[src/rtl/beta_pipe_ctl_if.sv]
// ============================================================================
// beta_pipe_ctl_if : RF-stage event inputs and stage-control outputs of the
//                    Beta pipeline sequencing controller.
// Revision 1.0
// ============================================================================
`default_nettype none

interface beta_pipe_ctl_if;
   logic       stall_a;
   logic       stall_b;
   logic       mem_busy;
   logic       rf_valid;
   logic [4:0] rf_dest;
   logic [1:0] rf_rdy;
   logic       rf_branch_taken;
   logic       irq;

   logic       en_if;
   logic       en_rf;
   logic       en_alu;
   logic       en_mem;
   logic       en_wb;
   logic       squash_if;
   logic       bubble_alu;
   logic       irq_take;
   logic [6:0] aP0;
   logic [6:0] aP1;
   logic [6:0] aP2;

   // Master drives the pipeline events and observes the controls.
   modport master (
      output stall_a, stall_b, mem_busy, rf_valid, rf_dest, rf_rdy,
             rf_branch_taken, irq,
      input  en_if, en_rf, en_alu, en_mem, en_wb, squash_if, bubble_alu,
             irq_take, aP0, aP1, aP2
   );

   modport slave (
      input  stall_a, stall_b, mem_busy, rf_valid, rf_dest, rf_rdy,
             rf_branch_taken, irq,
      output en_if, en_rf, en_alu, en_mem, en_wb, squash_if, bubble_alu,
             irq_take, aP0, aP1, aP2
   );
endinterface

`default_nettype wire

[src/rtl/beta_pipe_ctl.sv]
// ============================================================================
// beta_pipe_ctl : stage enables, squash/bubble/trap control and the
//                 ALU/MEM/WB destination-readiness tag pipeline of the Beta.
// Revision 1.0
// ============================================================================
`default_nettype none

module beta_pipe_ctl #(
   parameter int XP_REG   = 30,
   parameter int NULL_REG = 31
) (
   input  logic           clk,
   input  logic           rst_n,
   beta_pipe_ctl_if.slave bus
);

   typedef enum logic [1:0] {
      ST_RUN   = 2'd0,
      ST_HAZ   = 2'd1,
      ST_MWAIT = 2'd2,
      ST_TRAP  = 2'd3
   } state_t;

   localparam logic [1:0] c_rdy_load   = 2'b00;
   localparam logic [1:0] c_rdy_alu    = 2'b01;
   localparam logic [1:0] c_rdy_early  = 2'b10;
   localparam logic [6:0] c_bubble_tag = {c_rdy_alu, 5'(NULL_REG)};
   localparam logic [6:0] c_xp_tag     = {c_rdy_early, 5'(XP_REG)};

   state_t     state_q, state_d;
   logic [6:0] ap0_q, ap1_q, ap2_q;
   logic [6:0] ap0_d, ap1_d, ap2_d;

   logic w_hz;
   logic w_take;
   logic w_adv_back;
   logic w_adv_front;
   logic w_bubble;
   logic w_squash;

   always_comb begin
      w_hz        = (bus.stall_a | bus.stall_b) & bus.rf_valid;
      w_adv_back  = rst_n & ~bus.mem_busy;
      w_adv_front = w_adv_back & ~w_hz;
      w_bubble    = w_adv_back & w_hz;
      // The trap cycle itself blocks re-acceptance of a still-high irq.
      w_take      = w_adv_front & bus.irq & (state_q != ST_TRAP);
      // A taken branch coinciding with the trap dies with its instruction,
      // but the fetched successor is squashed either way.
      w_squash    = w_adv_front & (w_take | bus.rf_branch_taken);
   end

   always_comb begin
      state_d = ST_RUN;
      if (bus.mem_busy) begin
         state_d = ST_MWAIT;
      end else if (w_hz) begin
         state_d = ST_HAZ;
      end else if (w_take) begin
         state_d = ST_TRAP;
      end
   end

   always_comb begin
      ap0_d = {bus.rf_rdy, bus.rf_dest};
      if (w_take) begin
         ap0_d = c_xp_tag;
      end else if (w_bubble || !bus.rf_valid) begin
         ap0_d = c_bubble_tag;
      end
      ap1_d = ap0_q;
      // Load data is only forwarded from WB, where it counts as ready.
      ap2_d = {(ap1_q[6:5] == c_rdy_load) ? c_rdy_alu : ap1_q[6:5], ap1_q[4:0]};
   end

   always_ff @(posedge clk) begin
      if (!rst_n) begin
         state_q <= ST_RUN;
         ap0_q   <= c_bubble_tag;
         ap1_q   <= c_bubble_tag;
         ap2_q   <= c_bubble_tag;
      end else begin
         state_q <= state_d;
         if (w_adv_back) begin
            ap0_q <= ap0_d;
            ap1_q <= ap1_d;
            ap2_q <= ap2_d;
         end
      end
   end

   assign bus.en_if      = w_adv_front;
   assign bus.en_rf      = w_adv_front;
   assign bus.en_alu     = w_adv_back;
   assign bus.en_mem     = w_adv_back;
   assign bus.en_wb      = w_adv_back;
   assign bus.squash_if  = w_squash;
   assign bus.bubble_alu = w_bubble;
   assign bus.irq_take   = w_take;
   assign bus.aP0        = ap0_q;
   assign bus.aP1        = ap1_q;
   assign bus.aP2        = ap2_q;

   a_bubble_vs_trap : assert property (@(posedge clk) !(w_bubble && w_take));
   a_front_enables  : assert property (@(posedge clk) bus.en_if == bus.en_rf);
   a_busy_freezes   : assert property (@(posedge clk)
      bus.mem_busy |-> !(bus.en_if | bus.en_rf | bus.en_alu | bus.en_mem | bus.en_wb));

endmodule

`default_nettype wire

[src/flat_wrapper.sv]
// flat-port wrapper written by rule: the top's interface ports become plain ports
module beta_pipe_ctl_flat 
#(
   parameter int XP_REG   = 30,
   parameter int NULL_REG = 31
)
  (clk, rst_n, bus_stall_a, bus_stall_b, bus_mem_busy, bus_rf_valid, bus_rf_dest, bus_rf_rdy, bus_rf_branch_taken, bus_irq, bus_en_if, bus_en_rf, bus_en_alu, bus_en_mem, bus_en_wb, bus_squash_if, bus_bubble_alu, bus_irq_take, bus_aP0, bus_aP1, bus_aP2);
  beta_pipe_ctl_if bus_i ();
  input  logic clk;
  input  logic rst_n;
  input wire logic [$bits(bus_i.stall_a)-1:0] bus_stall_a;
  input wire logic [$bits(bus_i.stall_b)-1:0] bus_stall_b;
  input wire logic [$bits(bus_i.mem_busy)-1:0] bus_mem_busy;
  input wire logic [$bits(bus_i.rf_valid)-1:0] bus_rf_valid;
  input wire logic [$bits(bus_i.rf_dest)-1:0] bus_rf_dest;
  input wire logic [$bits(bus_i.rf_rdy)-1:0] bus_rf_rdy;
  input wire logic [$bits(bus_i.rf_branch_taken)-1:0] bus_rf_branch_taken;
  input wire logic [$bits(bus_i.irq)-1:0] bus_irq;
  output wire logic [$bits(bus_i.en_if)-1:0] bus_en_if;
  output wire logic [$bits(bus_i.en_rf)-1:0] bus_en_rf;
  output wire logic [$bits(bus_i.en_alu)-1:0] bus_en_alu;
  output wire logic [$bits(bus_i.en_mem)-1:0] bus_en_mem;
  output wire logic [$bits(bus_i.en_wb)-1:0] bus_en_wb;
  output wire logic [$bits(bus_i.squash_if)-1:0] bus_squash_if;
  output wire logic [$bits(bus_i.bubble_alu)-1:0] bus_bubble_alu;
  output wire logic [$bits(bus_i.irq_take)-1:0] bus_irq_take;
  output wire logic [$bits(bus_i.aP0)-1:0] bus_aP0;
  output wire logic [$bits(bus_i.aP1)-1:0] bus_aP1;
  output wire logic [$bits(bus_i.aP2)-1:0] bus_aP2;
  assign bus_i.stall_a = bus_stall_a;
  assign bus_i.stall_b = bus_stall_b;
  assign bus_i.mem_busy = bus_mem_busy;
  assign bus_i.rf_valid = bus_rf_valid;
  assign bus_i.rf_dest = bus_rf_dest;
  assign bus_i.rf_rdy = bus_rf_rdy;
  assign bus_i.rf_branch_taken = bus_rf_branch_taken;
  assign bus_i.irq = bus_irq;
  assign bus_en_if = bus_i.en_if;
  assign bus_en_rf = bus_i.en_rf;
  assign bus_en_alu = bus_i.en_alu;
  assign bus_en_mem = bus_i.en_mem;
  assign bus_en_wb = bus_i.en_wb;
  assign bus_squash_if = bus_i.squash_if;
  assign bus_bubble_alu = bus_i.bubble_alu;
  assign bus_irq_take = bus_i.irq_take;
  assign bus_aP0 = bus_i.aP0;
  assign bus_aP1 = bus_i.aP1;
  assign bus_aP2 = bus_i.aP2;
  beta_pipe_ctl #(.XP_REG(XP_REG), .NULL_REG(NULL_REG)) u_core (.clk(clk), .rst_n(rst_n), .bus(bus_i));
endmodule
[config.mk]
export PLATFORM = asap7
export DESIGN_NAME = beta_pipe_ctl_flat
export DESIGN_NICKNAME = d
export VERILOG_FILES = /design/src/rtl/beta_pipe_ctl_if.sv /design/src/rtl/beta_pipe_ctl.sv /design/src/flat_wrapper.sv
export SDC_FILE = /design/constraint.sdc
export NUM_CORES = 1
export LEC_CHECK = 0
export BUFFER_PORTS_ARGS = -buffer_cell BUFx2_ASAP7_75t_R
export CAP_MARGIN = 20
export CORE_MARGIN = 1
export CORE_UTILIZATION = 45
export CORNER = TC
export CTS_CLUSTER_DIAMETER = 40
export DETAILED_ROUTE_END_ITERATION = 8
export GPL_TIMING_DRIVEN = 1
export MAX_ROUTING_LAYER = M5
export PLACE_DENSITY_LB_ADDON = 0.3
export SETUP_SLACK_MARGIN = 40.0
export SLEW_MARGIN = 10
export SYNTH_ARGS = -nofsm -noshare
export SYNTH_HDL_FRONTEND = slang
export SYNTH_SLANG_ARGS = --single-unit
export TNS_END_PERCENT = 50
[constraint.sdc]
# times in ps, capacitances in fF
create_clock -name clk -period 140 [get_ports clk]
set_input_delay 14 -clock clk [delete_from_list [all_inputs] [get_ports clk]]
set_output_delay 14 -clock clk [all_outputs]
set_load 2 [all_outputs]
==> results.ini, run 1 <==
[yosys]
synthSimpleGateAreaFrac_pct=25.6
synth_area_um2=15.6
synth_common_cells=DFFHQNx1, INVx1, NAND2x1, AO21x1, BUFx2
yosysTopAreaCell=DFFHQNx1
synth_compound_area_share_pct=17.6
synth.net_count=148
synthAdderAreaFrac_pct=0
synth_comb_area_leader=simple AND/OR/NAND/NOR gates
synthXorXnorAreaFrac_pct=0
synth_area_per_cell_um2=0.118
async_flop_share_pct=0
synth_top_area_share_pct=42.9
yosys_warnings=1
yosys-top-cells-area=DFFHQNx1, NAND2x1, AO21x1, AND2x2, BUFx2
synth_seq_cells=23
syn_inst=133
seq_area_frac_synth_pct=42.9
synth_cell_type_count=21
synth-main-ff-cell=DFFHQNx1

[timing]
rsz0062_at_grt=true
slew_headroom_pct=87.2
fin_tns_setup_ps=-890
layout_setup_ws_ps=-58.1
hold_violations=0
setup_viol=34
slew_violations=0
period_needed_ps=198
whs_ps=4.14
fin_skew_ps=3.65
tightest_slew_ps=41.1
max_freq_mhz=5050
period_share_pct=142

[route]
avgRoutedWirePerCell_um=1.38
route.detailed.drc=0
vias=1285
drt_iter0_drc=25
antenna_left=0
drtPass1Iterations=2
wl_um=336
vias_per_cell=5.27

[setup_path]
rrSetupSlack_ps=-53
start_kind=flop
ff2ff_path_depth=6
arrival_ps=184
cp-end-kind=primary output
cp_max_fo=4
crit_required_ps=126
path_class=reg -> out

[worst_hold_path]
hold_class=in -> reg
min_path_cells=3

[outcome]
violations=setup timing
status=finished with violations

[floorplanning]
die_area_um2=62.3
rows=21
die_h_um=7.89
core_um2=33.1
die_x_um=7.89
initial_core_util_pct=47.3
io_pins=44

[global_routing]
grt_pass1_wl_um=534
grt_pass1_vias=1318
grt-ovfl-total=0
track_usage_pct=8.90
grt_max_degree=21

[final_layout]
num_antenna_cells=0
nets=218
syn_to_final_growth_pct=55.5
nFillCells=158
final_area_um2=24.3
final_layout_size_suffix_gt1_share_pct=57.4

[clocking]
numCtsBuffers=3
cts.path.max_buffers=2
htree_levels=1
tritoncts=done
cts.clk_slew.worst_paths_ps=39
clock_sinks=23
root_buffer=BUFx2
clk_latency_ps=48

[place]
place_congestion=0.595
placed_cell_area_um2=20.7
hpwl_um=237
portBuffers=43

[power]
p_comb_share_pct=22.5
power_switching_uw=102
power.density_nw_per_um2=16700
ir_drop_mv=9.88
leakage_nw=27.9
seqPwrFrac_pct=49.9
sw_frac_of_total_pct=25.1
p_int_uw=303
total_power_uw=405
p_clk_share_pct=27.6

[flow_run]
maxCapViolCount=0

## cells by family after synthesis
kind of cell | after synthesis
AOI/OAI and AO/OA | 27
buffers and inverters | 39
DFF | 23
and+or+nand+nor | 44
## cell usage in the layout, fill, tap and decap left out, types with 2 or more instances in the layout
master and n:
INVx2 4, OA211x2 2, AND3x1 3, OR4x1 4, NAND2x1 15, BUFx6f 14
AND2x2 12, INVx1 19, NOR2x1 3, OA21x2 7, AO21x1 14, NAND2x2 2
DFFHQNx1 23, BUFx3 48, BUFx2 19
## power groups by stage
stage	registers (mW)	clock network, mW	logic [mW]
final	0.202	0.112	0.0911
after global routing	0.203	0.117	0.0944
after CTS	0.202	0.112	0.0846
after detailed placement	0.211	0	0.0667
after global placement	0.211	0	0.0659
after floorplan	0.211	0	0.0409
## metal layers
layer / wire length [µm] / up-vias / track usage (%)
M7: 0 / - / -
M6: 0 / 0 / -
M5: 16 / 0 / 3.24
M4: 31 / 20 / 2.29
M3: 165 / 76 / 13.7
M2: 123 / 645 / 14.1
M1: - / 544 / -
## registers in the layout, indices dropped and copies added (netlist names)
register,count
u_core.bus.aP0,7
u_core.bus.aP1,7
u_core.bus.aP2,7
u_core.state_q,2
## per-stage QoR
| stage | cells | utilization, % | worst slack [ps] |
|---|---|---|---|
| floorplan | 133 | - | -3.46 |
| global placement | 220 | 62.6 | -15.9 |
| detailed placement | 220 | 62.6 | -18.0 |
| CTS | 239 | 71.0 | -54.3 |
| global route | 244 | 73.5 | -63.7 |
| finish | 244 | 73.5 | -58.1 |
## final cells by class
cell class	count	area (µm²)	area share [%]
Timing Repair Buffer	79	7.67	31.6
Multi-Input combinational cell	71	7.06	29.0
Sequential cell	23	6.71	27.6
Inverter	25	1.22	5.04
Tap cell	42	1.22	5.04
Clock buffer	4	0.423	1.74
## worst max-delay path, stage by stage, from the launching register on
cell,delay [ps]
DFFHQNx1,55
OA21x2,33
OA21x2,29
BUFx6f,18
## final timing paths
kind	end	startpoint
worst min-delay path	u_core.bus.aP0[6]	bus_rf_rdy[1]
worst min register to register	u_core.bus.aP1[3]	u_core.bus.aP0[3]
worst max-delay path	bus_squash_if	u_core.state_q[0]
worst max register to register	u_core.bus.aP0[4]	u_core.state_q[0]
## repair_timing
item / CTS / global route
hold buffers: 3 / 1
setup endpoints to repair: 52 / 52
pin swaps: 16 / 4
endpoints found under the hold margin: 2 / 11
setup buffers: 12 / 4
resized for setup: 47 / 12
Power figures use the tool's default switching activity.
==> run 2, diff against run 1 <==
--- a/config.mk
+++ b/config.mk
@@ -8,8 +8,9 @@
 export BUFFER_PORTS_ARGS = -buffer_cell BUFx2_ASAP7_75t_R
 export CAP_MARGIN = 20
 export CORE_MARGIN = 1
-export CORE_UTILIZATION = 45
+export CORE_UTILIZATION = 47
 export CORNER = TC
+export CTS_BUF_LIST = BUFx2_ASAP7_75t_R BUFx4_ASAP7_75t_R BUFx8_ASAP7_75t_R
 export CTS_CLUSTER_DIAMETER = 40
 export DETAILED_ROUTE_END_ITERATION = 8
 export GPL_TIMING_DRIVEN = 1
==> run 2 against run 1 <==
The run still ends with setup timing unresolved. Via count is 1.2% higher. Worst hold slack worse by 1.1 ps. Combinational power is 3.1% higher. Critical path type unchanged.
==> results.ini, run 2 (synthesized netlist as in run 1, its figures left out) <==
[power]
power_switching_uw=100  ; -1.3%
p_comb_share_pct=24.5  ; +2.0 points
total_power_uw=383  ; -5.5%
seqPwrFrac_pct=52.8  ; +2.9 points
ir_drop_mv=10.7  ; +8.2%
p_clk_share_pct=22.7  ; -4.9 points
power.density_nw_per_um2=15400  ; -7.3%
leakage_nw=29.1  ; +4.1%
sw_frac_of_total_pct=26.2  ; +1.1 points
p_int_uw=282  ; -6.8%

[route]
vias_per_cell=5.27  ; about the same
drt_iter0_drc=46  ; +84%
antenna_left=0  ; unchanged
avgRoutedWirePerCell_um=1.37  ; -0.33%
route.detailed.drc=0  ; unchanged
wl_um=339  ; +0.89%
vias=1301  ; +1.2%
drtPass1Iterations=4  ; +2

[global_routing]
grt-ovfl-total=0  ; unchanged
grt_max_degree=21  ; unchanged
track_usage_pct=9.06  ; +0.16 points
grt_pass1_wl_um=530  ; -0.75%
grt_pass1_vias=1322  ; +0.30%

[worst_hold_path]
min_from=bus_irq
hold_class=in -> reg
min_path_cells=3  ; unchanged
hold_end=u_core.state_q[0]

[timing]
layout_setup_ws_ps=-58.1  ; +0.0204 ps
tightest_slew_ps=38.5  ; -2.59 ps
hold_violations=0  ; unchanged
rsz0062_at_grt=true
slew_violations=0  ; unchanged
period_share_pct=141  ; about the same
slew_headroom_pct=88.0  ; +0.81 points
period_needed_ps=198  ; -0.0204 ps
max_freq_mhz=5050  ; about the same
fin_skew_ps=3.67  ; +0.0185 ps
setup_viol=36  ; +5.9%
fin_tns_setup_ps=-797  ; +93.4 ps
whs_ps=3.08  ; -1.06 ps

[flow_run]
maxCapViolCount=0  ; unchanged

[clocking]
clock_sinks=23  ; unchanged
tritoncts=done
cts.path.max_buffers=2  ; unchanged
numCtsBuffers=3  ; unchanged
htree_levels=1  ; unchanged
clk_latency_ps=48  ; about the same
cts.clk_slew.worst_paths_ps=38  ; about the same
root_buffer=BUFx2

[setup_path]
critPathBufInv=1  ; unchanged
crit_chain=OA21x2, AND3x4, BUFx3
arrival_ps=184  ; about the same
max_stage_delay_ps=55  ; about the same
cp-end-kind=primary output
cp_top_family=flip-flops
cp_max_fo=5  ; +1
ff2ff_path_depth=5  ; -1
r2r-start=u_core.state_q[0]
rrSetupSlack_ps=-38  ; +14 ps
path_class=reg -> out
worst_path_max_delay_cell=DFFHQNx1
r2r-end=u_core.bus.aP0[4]
start_kind=flop
crit_required_ps=126  ; about the same

[place]
dp_slack_ps=-17.8  ; +0.171 ps
hpwl_um=249  ; +4.9%
portBuffers=43  ; unchanged
place_congestion=0.580  ; -2.4%

[outcome]
violations=setup timing
status=finished with violations

[final_layout]
final_cell_mix=BUFx3, DFFHQNx1, BUFx2
nets=221  ; +1.4%
syn_to_final_growth_pct=58.7
num_antenna_cells=0  ; unchanged
final_common_cell=BUFx3
final_layout_size_suffix_gt1_share_pct=58.0  ; +0.62 points

[floorplanning]
die_h_um=7.77  ; -1.6%
die_area_um2=60.3  ; -3.2%
core_um2=32.5  ; -1.9%
die_x_um=7.77  ; -1.6%
initial_core_util_pct=48.2  ; +0.89 points
rows=21  ; unchanged
io_pins=44  ; unchanged

-- run 2: cell types whose count changed in the layout (fill, tap and decap cells not counted), sizes merged --
cell and delta:
BUF +3
-- run 2: layer usage --
layer	share of wire (%)	up-vias	wire [µm]	global-route usage [%]
M1	-	550	-	-
M2	33	654	112	12.9
M4	9.4	22	32	3.08
M5	4.4	0	15	2.69
M3	53	75	178	15.1
M7	0	-	0	-
M6	0	0	0	-
-- run 2: worst max-delay path by stage --
| stage | start | end | slack [ps] | cells past startpoint |
|---|---|---|---|---|
| 6_report | u_core.state_q[0] | bus_irq_take | -58 | 3 |
| 3_5_place_dp | bus_stall_a | bus_squash_if | -18 | 6 |
| 4_1_cts | u_core.state_q[0] | bus_irq_take | -58 | 3 |
| 2_1_floorplan | u_core.state_q[1] | u_core.bus.aP0[0] | -3 | 3 |
| 5_1_grt | u_core.state_q[1] | bus_irq_take | -63 | 3 |
| 3_3_place_gp | bus_stall_a | bus_squash_if | -16 | 6 |
-- run 2: stage by stage --
| stage | instances | util [%] | cell area [µm²] |
|---|---|---|---|
| after floorplan | 133 | - | 15.8 |
| after global placement | 222 | 64.3 | 20.9 |
| after detailed placement | 222 | 64.3 | 20.9 |
| after CTS | 242 | 71.9 | 23.3 |
| after global routing | 247 | 76.4 | 24.8 |
| final | 247 | 76.4 | 24.8 |
-- run 2: cell type report --
class                           instances  area (µm²)
Inverter                               25        1.24
Timing Repair Buffer                   82        8.16
Fill cell                             160        7.65
Sequential cell                        23        6.71
Clock buffer                            4       0.292
Tap cell                               42        1.22
Multi-Input combinational cell         71        7.17
-- run 2: repair_timing --
| item | CTS | global route |
|---|---|---|
| endpoints found under the hold margin | 4 | 2 |
| setup endpoints to repair | 52 | 52 |
| resized for setup | 40 | 27 |
| pin swaps | 14 | 7 |
| setup buffers | 12 | 3 |
| hold buffers | 4 | 2 |
-- run 2: worst min-delay path, delay by kind of cell --
kind	cells	cell delay (ps)
buf+inv	1	15
compound gates	2	42
-- run 2: power groups by stage --
| stage | clock network [mW] | registers [mW] | logic (mW) |
|---|---|---|---|
| finish | 0.0869 | 0.202 | 0.0939 |
| global route | 0.0927 | 0.202 | 0.0975 |
| CTS | 0.0879 | 0.202 | 0.0830 |
| detailed placement | 0 | 0.211 | 0.0684 |
| global placement | 0 | 0.211 | 0.0675 |
| floorplan | 0 | 0.211 | 0.0409 |
==> run 3, diff against run 2 <==
--- a/config.mk
+++ b/config.mk
@@ -13,7 +13,7 @@
 export CTS_BUF_LIST = BUFx2_ASAP7_75t_R BUFx4_ASAP7_75t_R BUFx8_ASAP7_75t_R
 export CTS_CLUSTER_DIAMETER = 40
 export DETAILED_ROUTE_END_ITERATION = 8
-export GPL_TIMING_DRIVEN = 1
+export GPL_TIMING_DRIVEN = 0
 export MAX_ROUTING_LAYER = M5
 export PLACE_DENSITY_LB_ADDON = 0.3
 export SETUP_SLACK_MARGIN = 40.0
==> run 3 against run 2 <==
The run still ends with setup timing unresolved. Cell area grew 3.3%. Power increased by 0.88%. Register-to-register slack is essentially flat. Maximum frequency down 0.48%. Setup slack lost 0.96 ps. Global-route usage is 0.69 points higher. Combinational power up 3.1%. Final cell count increased by 2.4%. Critical path type unchanged. Critical endpoint unchanged.
==> results.ini, run 3 (synthesized netlist as in run 1, its figures left out) <==
[floorplanning]
rows=21  ; unchanged
core_um2=32.5  ; unchanged
die_x_um=7.77  ; unchanged
io_pins=44  ; unchanged
die_h_um=7.77  ; unchanged
initial_core_util_pct=48.2  ; unchanged
die_area_um2=60.3  ; unchanged

[global_routing]
track_usage_pct=9.75  ; +0.69 points
grt_max_degree=13  ; -38%
grt_pass1_vias=1376  ; +4.1%
grt_pass1_wl_um=570  ; +7.5%
grt-ovfl-total=0  ; unchanged

[power]
p_comb_share_pct=25.1  ; +0.6 points
p_clk_share_pct=22.6  ; about the same
seqPwrFrac_pct=52.3  ; -0.5 points
ir_drop_mv=10.1  ; -5.4%
sw_frac_of_total_pct=26.3  ; +0.13 points
power_switching_uw=102  ; +1.4%
p_int_uw=284  ; +0.71%
leakage_nw=31.1  ; +7.1%
power.density_nw_per_um2=15100  ; -2.3%

[setup_path]
cp_top_family=flip-flops
path_class=reg -> out
r2r-end=u_core.state_q[1]
r2r-start=u_core.state_q[0]
ff2ff_path_depth=5  ; unchanged
critPathBufInv=1  ; unchanged
crit_required_ps=126  ; about the same
cp_max_fo=4  ; -1
rrSetupSlack_ps=-39  ; about the same
arrival_ps=185  ; about the same
max_stage_delay_ps=58  ; +4 ps
worstSetupStartpoint=u_core.state_q[0]
worst_path_max_delay_cell=DFFHQNx1
start_kind=flop
crit_chain=OA21x2, AND3x4, BUFx6f
critical_path_cell_count=3  ; unchanged
cp-end-kind=primary output

[clocking]
numCtsBuffers=3  ; unchanged
root_buffer=BUFx2
cts.clk_slew.worst_paths_ps=39  ; about the same
clk_latency_ps=48  ; about the same
cts.path.max_buffers=2  ; unchanged
htree_levels=1  ; unchanged
clock_sinks=23  ; unchanged
tritoncts=done

[timing]
slew_headroom_pct=82.5  ; -5.5 points
period_needed_ps=199  ; +0.964 ps
tightest_slew_ps=56.1  ; +17.6 ps
period_share_pct=142  ; +0.69 points
fin_skew_ps=3.05  ; -0.615 ps
max_freq_mhz=5020  ; -0.48%
hold_violations=0  ; unchanged
layout_setup_ws_ps=-59.1  ; -0.964 ps
slew_violations=0  ; unchanged
fin_tns_setup_ps=-851  ; -54.5 ps
setup_viol=39  ; +8.3%
rsz0062_at_grt=true

[route]
avgRoutedWirePerCell_um=1.45  ; +5.4%
drtPass1Iterations=2  ; -2
drt_iter0_drc=16  ; -65%
vias_per_cell=5.43  ; +3.1%
vias=1374  ; +5.6%
antenna_left=0  ; unchanged
wl_um=366  ; +8.0%
route.detailed.drc=0  ; unchanged

[final_layout]
final_layout_size_suffix_gt1_share_pct=57.3  ; -0.70 points
nets=227  ; +2.7%
final_common_cell=BUFx3
num_antenna_cells=0  ; unchanged
instances_no_fill=253  ; +2.4%
final_cell_mix=BUFx3, BUFx2, INVx1, DFFHQNx1, BUFx6f
final_util_pct=78.9  ; +2.5 points
syn_to_final_growth_pct=63.9

[outcome]
violations=setup timing
status=finished with violations

[worst_hold_path]
hold_class=in -> reg
min_from=rst_n
min_path_cells=4  ; +1
hold_end=u_core.bus.aP0[5]

[place]
portBuffers=43  ; unchanged
dp_slack_ps=-29.0  ; -11.2 ps
place_congestion=0.574  ; -1.1%
placed_cells=218  ; -1.8%
hpwl_um=233  ; -6.2%

[flow_run]
maxCapViolCount=0  ; unchanged

## run 3: timing repair
action / 4_1_cts / 5_1_grt
gates resized for setup: 66 / 12
hold buffers: 4 / 2
pin swaps: 7 / 10
endpoints found under the hold margin: 2 / 1
setup endpoints to repair: 52 / 52
setup buffers: 18 / 7
## run 3: how the worst max path moves through the flow
stage	slack, ps	end
CTS	-58	bus_irq_take
global placement	-29	bus_en_rf
global route	-65	bus_irq_take
detailed placement	-29	bus_en_rf
floorplan	-3	u_core.bus.aP0[0]
finish	-59	bus_irq_take
## run 3: routing by layer
layer  routed length [µm]  GRT usage (%)  vias to the layer above
M6                      0              -                        0
M7                      0              -                        -
M3                    189           16.2                       86
M4                     30           2.73                       26
M5                     21           3.71                        0
M1                      -              -                      562
M2                    125           13.8                      700
## run 3: worst min-delay path, stage by stage
cell and delay (ps):
BUFx6f 15, AO31x2 24, NOR2x1 11, OAI21x1 9
## run 3: per-stage QoR
stage	hold WS [ps]	cell area [µm²]	power, mW
after global placement	39.8	20.2	0.272
final	3.99	25.6	0.386
after floorplan	21.7	15.8	0.252
after global routing	0.804	25.6	0.396
after CTS	2.72	24.3	0.376
after detailed placement	39.9	20.2	0.273
## run 3: power by group through the flow
| stage | combinational, mW | clock, mW | sequential (mW) |
|---|---|---|---|
| 2_1_floorplan | 0.0409 | 0 | 0.211 |
| 3_3_place_gp | 0.0615 | 0 | 0.211 |
| 3_5_place_dp | 0.0618 | 0 | 0.211 |
| 4_1_cts | 0.0862 | 0.0878 | 0.202 |
| 5_1_grt | 0.100 | 0.0936 | 0.202 |
| 6_report | 0.0968 | 0.0873 | 0.202 |
## run 3: area by class of cell
type,count,area (µm²)
repair buffers,74,7.73
multi-input cells,71,7.29
fillers,152,6.84
flip-flops and latches,23,6.71
well taps,42,1.22
plain buffers,14,1.21
inverters,25,1.17
clock buffers,4,0.292
